==> src/rtl/bram_lat_pipe.sv <==
// bram_lat_pipe: valid+address delay line matching the BRAM read latency, with synchronous flush.
module bram_lat_pipe #(
  parameter int ADDR_W = 10,
  parameter int LAT = 2
) (
  input  logic              clk_100mhz,
  input  logic              reset,
  input  logic              flush,
  input  logic              in_valid,
  input  logic [ADDR_W-1:0] in_addr,
  output logic              out_valid,
  output logic [ADDR_W-1:0] out_addr
);
  logic [LAT-1:0] v;
  logic [ADDR_W-1:0] a [LAT];
  always_ff @(posedge clk_100mhz) begin
    if (reset || flush) begin
      v <= '0;
      for (int i = 0; i < LAT; i++) a[i] <= '0;
    end else begin
      for (int i = LAT - 1; i > 0; i--) begin
        v[i] <= v[i-1];
        a[i] <= a[i-1];
      end
      v[0] <= in_valid;
      a[0] <= in_addr;
    end
  end
  assign out_valid = v[LAT-1];
  assign out_addr  = a[LAT-1];
endmodule

==> config.mk <==
export PLATFORM = asap7
export DESIGN_NAME = bram_lat_pipe
export DESIGN_NICKNAME = d
export VERILOG_FILES = /design/src/rtl/bram_lat_pipe.sv
export SDC_FILE = /design/constraint.sdc
export NUM_CORES = 1
export LEC_CHECK = 0
export BUFFER_PORTS_ARGS = -buffer_cell BUFx2_ASAP7_75t_R
export CAP_MARGIN = 20
export CELL_PAD_IN_SITES_DETAIL_PLACEMENT = 0
export CELL_PAD_IN_SITES_GLOBAL_PLACEMENT = 1
export CORE_MARGIN = 1
export CORE_UTILIZATION = 35
export CORNER = TC
export CTS_BUF_LIST = BUFx8_ASAP7_75t_R
export CTS_CLUSTER_DIAMETER = 50
export CTS_CLUSTER_SIZE = 20
export DETAILED_ROUTE_END_ITERATION = 10
export GPL_ROUTABILITY_DRIVEN = 0
export GPL_TIMING_DRIVEN = 0
export PLACE_DENSITY = 0.69
export SLEW_MARGIN = 10
export SYNTH_ARGS = -nofsm -noshare
export SYNTH_HDL_FRONTEND = slang
export SYNTH_SLANG_ARGS = --single-unit
==> constraint.sdc <==
# times in ps, capacitances in fF
create_clock -name clk_100mhz -period 120 [get_ports clk_100mhz]
set_input_delay 24 -clock clk_100mhz [delete_from_list [all_inputs] [get_ports clk_100mhz]]
set_output_delay 24 -clock clk_100mhz [all_outputs]
set_load 2 [all_outputs]
==> out/summary.txt, run 1 <==
Synthesized Nets = 83
clock sinks = 22
FP Rows = 20
CP required = 96 ps
HP Start = flush
CP Launch Type = register
crit-path max FO = 1
Hold Fails Final Rpt = 0
Syn Std Cell Area = 10.7 sq um
HP Class = in -> reg
WS Path Type = reg -> out
# Post-CTS Setup Buffers = 0
register bit total from synthesis = 22
initial DRC count = 4
syn avg cell area = 0.156 sq um
unrepaired setup endpoints after global routing = yes
top cell type's share of synthesized area = 59.7%
Layout area overhead = 35.8%
Post-DRT Antenna Nets = 0
Clock power frac = 39.8%
DR pass1 iterations = 2
Final Instance Area = 14.6 sq um
fin crit period = 147 ps
Core ar. = 29.7 sq um
area of the multi-input gates = 2.77 sq um
DRC violations left = 0
WL M4 = 13 um
Cell Pwr Density = 29900 nW/um^2
peak supply drop = 12600 uV
wire per inst = 0.746 um
max_cap viols = 0
CTS tree = done
drt via density = 3.51
failing checks = setup timing
clk slew on worst S/H paths = 15 ps
DP Area = 13.7 sq um
Longest Clk Path Bufs = 2
skew final = 0.185 ps
Critical Path Start = a[0][11]$_SDFF_PP0_
share of flip-flops with an asynchronous set or reset = 0%
total die area = 56.9 sq um
clock latency on the worst-skew pair = 44 ps
Post-Synthesis Cells = 69
FF/Latch Area = 6.42 sq um
static leakage = 13.2 nW
vias in the first global route = 542
sw frac = 17.9%
status = complete, but fails checks
register area share after synthesis = 59.7%
first-pass GRT wire length = 192 um
Port Buffers = 24
die width = 7.54 um
Final Cycle Share = 123%
largest net degree at the start of global routing = 13
HPWL after DPL = 93.7 um
DRT M2 WL = 32 um
total number of vias = 485
filler cell count = 147
total routed wirelength = 103 um
worst reg2reg startpoint = a[0][7]$_SDFF_PP0_
Worst Tran Pin Value = 30.3 ps
synth top area cells = DFFHQNx1, NOR2x2, AND2x2
Yosys cell types = 9
Hold Slack = 10.9 ps
sequential share of power = 52.2%
dpl cells = 133
final setup fails = 11
antenna cells = 0
Final Max Tran Viols = 0
TritonCTS Buffers = 3
switching power = 78.0 uW
Pint = 359 uW
Commonest cells post-synth = DFFHQNx1, AND2x2, INVx1
I/O Pins = 25
total grt overflow = 0
top_reg_cell synth = DFFHQNx1
Critical Path AT = 123 ps
most common cell in the netlist = DFFHQNx1
nets = 113
H-Tree Depth = 1
clock root cell = BUFx8
Comb power frac = 8.0%
GRT Total Usage = 2.68%
Setup WS post-layout = -27.3 ps
fmax = 6790 MHz
Die Span Y = 7.54 um
Slew headroom = 90.5%
share of cells above drive strength 1 = 64.3%
routed wl M3 = 44 um
setup_tns = -290 ps
critical path capture point type = primary output
Yosys warnings = 1
top cell type by total area after synthesis = DFFHQNx1
Initial Util = 36.1%
post-route insts no fill = 138
path summary, 6_finish.rpt:
path,slack [ps],depth (start not counted),to
min reg2reg,49,1,a[0][18]$_SDFF_PP0_
max,-27,2,out_addr[1]
min,11,3,v[0]$_SDFF_PP0_
max reg2reg,39,1,a[0][17]$_SDFF_PP0_
power groups by stage:
stage / combinational, mW / sequential [mW] / clock, mW
after floorplan: 0.0199 / 0.234 / 0
after global placement: 0.0300 / 0.235 / 0
after detailed placement: 0.0302 / 0.235 / 0
after CTS: 0.0347 / 0.228 / 0.176
after global routing: 0.0365 / 0.228 / 0.184
final: 0.0348 / 0.228 / 0.174
sequential cells by signal (all words and copies together), names as in the netlist:
register  flops
a            20
v             2
through the flow:
step	setup slack, ps	total power, mW	util (%)
2_1_floorplan	17.1	0.254	-
3_3_place_gp	-6.82	0.265	45.9
3_5_place_dp	-8.35	0.265	45.9
4_1_cts	-28.5	0.439	48.8
5_1_grt	-31.8	0.448	49.1
6_report	-27.3	0.437	49.1
worst max-delay path: stages (launching register included):
cell and delay [ps]:
DFFHQNx1 50, INVx1 10, BUFx3 19
per-layer routing:
metal / global-route usage (%) / vias to the layer above / share of wire (%)
M7: 0 / - / 0
M6: 0 / 0 / 0
M5: 2.86 / 0 / 12
M4: 1.65 / 15 / 13
M3: 4.26 / 28 / 43
M2: 4.81 / 200 / 31
M1: - / 242 / -
area by class of cell:
| cell class | instances | share of cell area [%] |
|---|---|---|
| tap | 40 | 7.99 |
| timing repair buffer | 35 | 18.6 |
| clock buffer | 4 | 4.80 |
| buffer | 2 | 2.40 |
| multi-input combinational | 24 | 19.0 |
| inverter | 11 | 3.30 |
| sequential | 22 | 44.0 |
cells by family (layout without fill, tap and decap cells):
| logic type | Yosys count | in the layout | synth area share, % |
|---|---|---|---|
| AND/OR/NAND/NOR | 24 | 24 | 25.8 |
| buffers and inverters | 23 | 52 | 14.5 |
| flip-flops | 22 | 22 | 59.7 |
cells in the final DEF (no fill, tap or decap), drive strengths merged:
| cell type | netlist | layout |
|---|---|---|
| DFFHQN | 22 | 22 |
| AND2 | 11 | 11 |
| INV | 11 | 11 |
| OR2 | 1 | 1 |
| NOR2 | 12 | 12 |
| BUF | 12 | 41 |
repair_timing:
item,CTS,global route
hold endpoints to repair,10,1
pin swaps,0,0
hold buffers,10,1
resized for setup,11,0
setup endpoints to repair,11,11
Power figures use the tool's default switching activity.
==> run 2, diff against run 1 <==
- PLACE_DENSITY: 0.69 -> 0.71
- clock period: 120 -> 130 ps (I/O delays scaled with it)
==> out/summary.txt, run 2 (synthesis gave the netlist of run 1 again) <==
I/O Pins = 25
failing checks = setup timing
dpl cells = 133
CP Launch Type = register
DP Area = 13.7 sq um
commonest non-fill, non-tap cell in the layout = DFFHQNx1
Slew headroom = 90.6%
total routed wirelength = 114 um
GRT Total Usage = 2.84%
post-route insts no fill = 132
Pint = 329 uW
Hold Fails Final Rpt = 0
largest net degree at the start of global routing = 13
H-Tree Depth = 1
wire per inst = 0.864 um
HP Class = in -> reg
CTS tree = done
# Post-CTS Setup Buffers = 0
antenna cells = 0
Layout area overhead = 32.8%
HPWL after DPL = 94.6 um
sequential share of power = 52.1%
fin crit period = 151 ps
final setup fails = 11
Clock power frac = 40.5%
static leakage = 13.2 nW
clock sinks = 22
FP Rows = 20
Worst Tran Pin Value = 30.2 ps
Final Util = 48.0%
Final Cycle Share = 117%
first-pass GRT wire length = 199 um
Critical Path AT = 125 ps
total number of vias = 500
nets = 107
WS Path Type = reg -> out
total die area = 56.9 sq um
clk slew on worst S/H paths = 15 ps
total grt overflow = 0
critical path capture point type = primary output
die width = 7.54 um
DR pass1 iterations = 2
drt via density = 3.79
commonest non-fill, non-tap cells in the layout = DFFHQNx1, BUFx2, INVx1, AND2x2
unrepaired setup endpoints after global routing = yes
fmax = 6600 MHz
max reg flops = 20
Core ar. = 29.7 sq um
status = complete, but fails checks
Die Span Y = 7.54 um
sw frac = 18.4%
Final Max Tran Viols = 0
Most flops, register = a
Setup Slack @ Placement = 0.454 ps
clock latency on the worst-skew pair = 44 ps
vias in the first global route = 519
Port Buffers = 24
max_cap viols = 0
share of cells above drive strength 1 = 62.0%
peak supply drop = 14000 uV
skew final = 0.216 ps
TritonCTS Buffers = 3
Cell Pwr Density = 28300 nW/um^2
switching power = 74.4 uW
initial DRC count = 9
Setup WS post-layout = -21.5 ps
crit-path max FO = 1
Initial Util = 36.1%
Comb power frac = 7.4%
Top Registers = a x20, v x2
Longest Clk Path Bufs = 2
Post-DRT Antenna Nets = 0
DRC violations left = 0
CP required = 104 ps
Final Instance Area = 14.3 sq um
clock root cell = BUFx8
run 2: changes by cell type in the layout (fill, tap and decap cells not counted), sizes merged:
| cell | change |
|---|---|
| BUF | -6 |
run 2: metrics by stage:
stage,hold slack [ps],total power [mW],TNS [ps]
2_1_floorplan,33.0,0.235,0
3_3_place_gp,48.8,0.244,0
3_5_place_dp,48.9,0.245,0
4_1_cts,0.640,0.404,-219
5_1_grt,0.133,0.415,-260
6_report,1.17,0.403,-208
run 2: power groups by stage:
stage | Clock, mW | Combinational, mW | Sequential (mW)
6_report | 0.163 | 0.0297 | 0.210
5_1_grt | 0.174 | 0.0312 | 0.210
4_1_cts | 0.166 | 0.0277 | 0.210
3_5_place_dp | 0 | 0.0282 | 0.217
3_3_place_gp | 0 | 0.0279 | 0.217
2_1_floorplan | 0 | 0.0183 | 0.216
run 2: final timing paths:
path              slack (ps)  cells after the start                  end           startpoint
setup reg to reg          49                      1  a[0][16]$_SDFF_PP0_   a[0][6]$_SDFF_PP0_
hold / removal             1                      2   a[0][8]$_SDFF_PP0_           in_addr[8]
hold reg to reg           50                      1  a[0][18]$_SDFF_PP0_   a[0][8]$_SDFF_PP0_
setup / recovery         -21                      2          out_addr[8]  a[0][18]$_SDFF_PP0_
run 2: routing by layer:
layer / global-route usage (%) / routed length (um)
M7: 0 / 0
M6: 0 / 0
M5: 2.64 / 16
M4: 2.01 / 11
M3: 5.08 / 49
M2: 4.55 / 35
run 2: repair_timing:
item / CTS / global route
resized for setup: 13 / 0
setup endpoints to repair: 11 / 11
hold endpoints to repair: 0 / 5
hold buffers: 0 / 5
run 2: area by class of cell:
type / count / area (sq um)
Multi-Input combinational cell: 24 / 2.77
Clock buffer: 4 / 0.700
Fill cell: 155 / 15.5
Buffer: 2 / 0.350
Sequential cell: 22 / 6.42
Timing Repair Buffer: 29 / 2.39
Tap cell: 40 / 1.17
Inverter: 11 / 0.481
run 2: worst max-delay path: stages (launching register included):
cell and delay (ps):
DFFHQNx1 49, INVx1 14, BUFx6f 18
==> run 3, diff against run 2 <==
- CORE_ASPECT_RATIO: not set -> 1.1
- TNS_END_PERCENT: not set -> 10
==> out/summary.txt, run 3 (synthesis gave the netlist of run 1 again) <==
Critical Path AT = 125 ps
Final Max Tran Viols = 0
Setup Slack @ Placement = 0.270 ps
DR pass1 iterations = 2
CP required = 104 ps
Hold Fails Final Rpt = 0
clock latency on the worst-skew pair = 44 ps
I/O Pins = 25
largest net degree at the start of global routing = 13
first-pass GRT wire length = 191 um
dpl cells = 135
commonest non-fill, non-tap cell in the layout = DFFHQNx1
busiest grt layer = M2
max_cap viols = 0
Comb power frac = 7.1%
total number of vias = 451
total die area = 56.9 sq um
H-Tree Depth = 1
TritonCTS Buffers = 3
antenna cells = 0
Setup WS post-layout = -20.7 ps
Overall Power = 401 uW
nets = 105
Top Registers = a x20, v x2
static leakage = 12.9 nW
Slew headroom = 90.4%
FP Rows = 21
Most flops, register = a
sequential share of power = 52.5%
Layout area overhead = 31.5%
total routed wirelength = 98 um
switching power = 72.6 uW
initial DRC count = 3
Core ar. = 29.7 sq um
Pint = 328 uW
max reg flops = 20
Worst Tran Pin Value = 30.6 ps
peak supply drop = 12900 uV
vias in the first global route = 521
unrepaired setup endpoints after global routing = yes
Hold Slack = 1.19 ps
skew final = 0.531 ps
HP Class = in -> reg
drt via density = 3.42
WS Path Type = reg -> out
M3 Use GR = 4.47%
total grt overflow = 0
failing checks = setup timing
clock sinks = 22
commonest non-fill, non-tap cells in the layout = DFFHQNx1, BUFx2, INVx1, BUFx3, AND2x2
M2 Track Usage GR = 4.50%
M4 usage = 2.26%
post-route insts no fill = 132
Longest Clk Path Bufs = 2
critical path capture point type = primary output
clk slew on worst S/H paths = 15 ps
fmax = 6630 MHz
Initial Util = 36.2%
Port Buffers = 24
Cell Pwr Density = 28300 nW/um^2
# Post-CTS Setup Buffers = 0
CTS tree = done
Final Cycle Share = 116%
CP Launch Type = register
Clock power frac = 40.4%
clock root cell = BUFx8
sw frac = 18.1%
DRC violations left = 0
Final Util = 47.6%
Post-DRT Antenna Nets = 0
GRT Total Usage = 2.75%
status = complete, but fails checks
crit-path max FO = 1
die width = 7.28 um
final setup fails = 11
fin crit period = 151 ps
wire per inst = 0.742 um
Die Span Y = 7.81 um
share of cells above drive strength 1 = 61.1%
==> run 3: through the flow <==
stage / instance area [sq um] / TNS (ps)
after detailed placement: 13.7 / 0
after global routing: 14.1 / -259
after global placement: 13.7 / 0
after floorplan: 10.7 / 0
after CTS: 13.9 / -216
final: 14.1 / -206
==> run 3: critical path, cell delays in order, from the launching register on <==
cell and delay, ps:
DFFHQNx1 49, INVx1 14, BUFx6f 18
==> run 3: worst paths after layout <==
kind,to,slack [ps],startpoint,depth (start not counted)
setup / recovery,out_addr[5],-21,a[0][15]$_SDFF_PP0_,2
hold / removal,a[0][1]$_SDFF_PP0_,1,in_addr[1],2
setup reg to reg,a[0][15]$_SDFF_PP0_,49,a[0][5]$_SDFF_PP0_,1
hold reg to reg,a[0][18]$_SDFF_PP0_,49,a[0][8]$_SDFF_PP0_,1
==> run 3: cell type report <==
class                      count  area [sq um]
multi-input combinational     24          2.77
clock buffer                   4         0.700
fill                         156          15.6
sequential                    22          6.42
timing repair buffer          27          2.19
buffer                         2         0.350
inverter                      11         0.481
tap                           42          1.22
==> run 3: power by group through the flow <==
stage          combinational, mW  sequential, mW  clock [mW]
2_1_floorplan             0.0183           0.216           0
3_3_place_gp              0.0276           0.217           0
3_5_place_dp              0.0279           0.217           0
4_1_cts                   0.0272           0.210       0.164
5_1_grt                   0.0297           0.210       0.173
6_report                  0.0283           0.210       0.162
==> run 3: layer usage <==
layer  wire (um)  share of wire [%]
M7             0                  0
M5            13                 13
M2            26                 27
M3            41                 42
M4            17                 17
M6             0                  0
==> run 3: what timing repair did <==
item,in CTS,in global routing
gates cloned,0,0
gates resized for setup,12,0
endpoints found under the setup margin,11,11
hold buffers,0,3
endpoints found under the hold margin,0,3
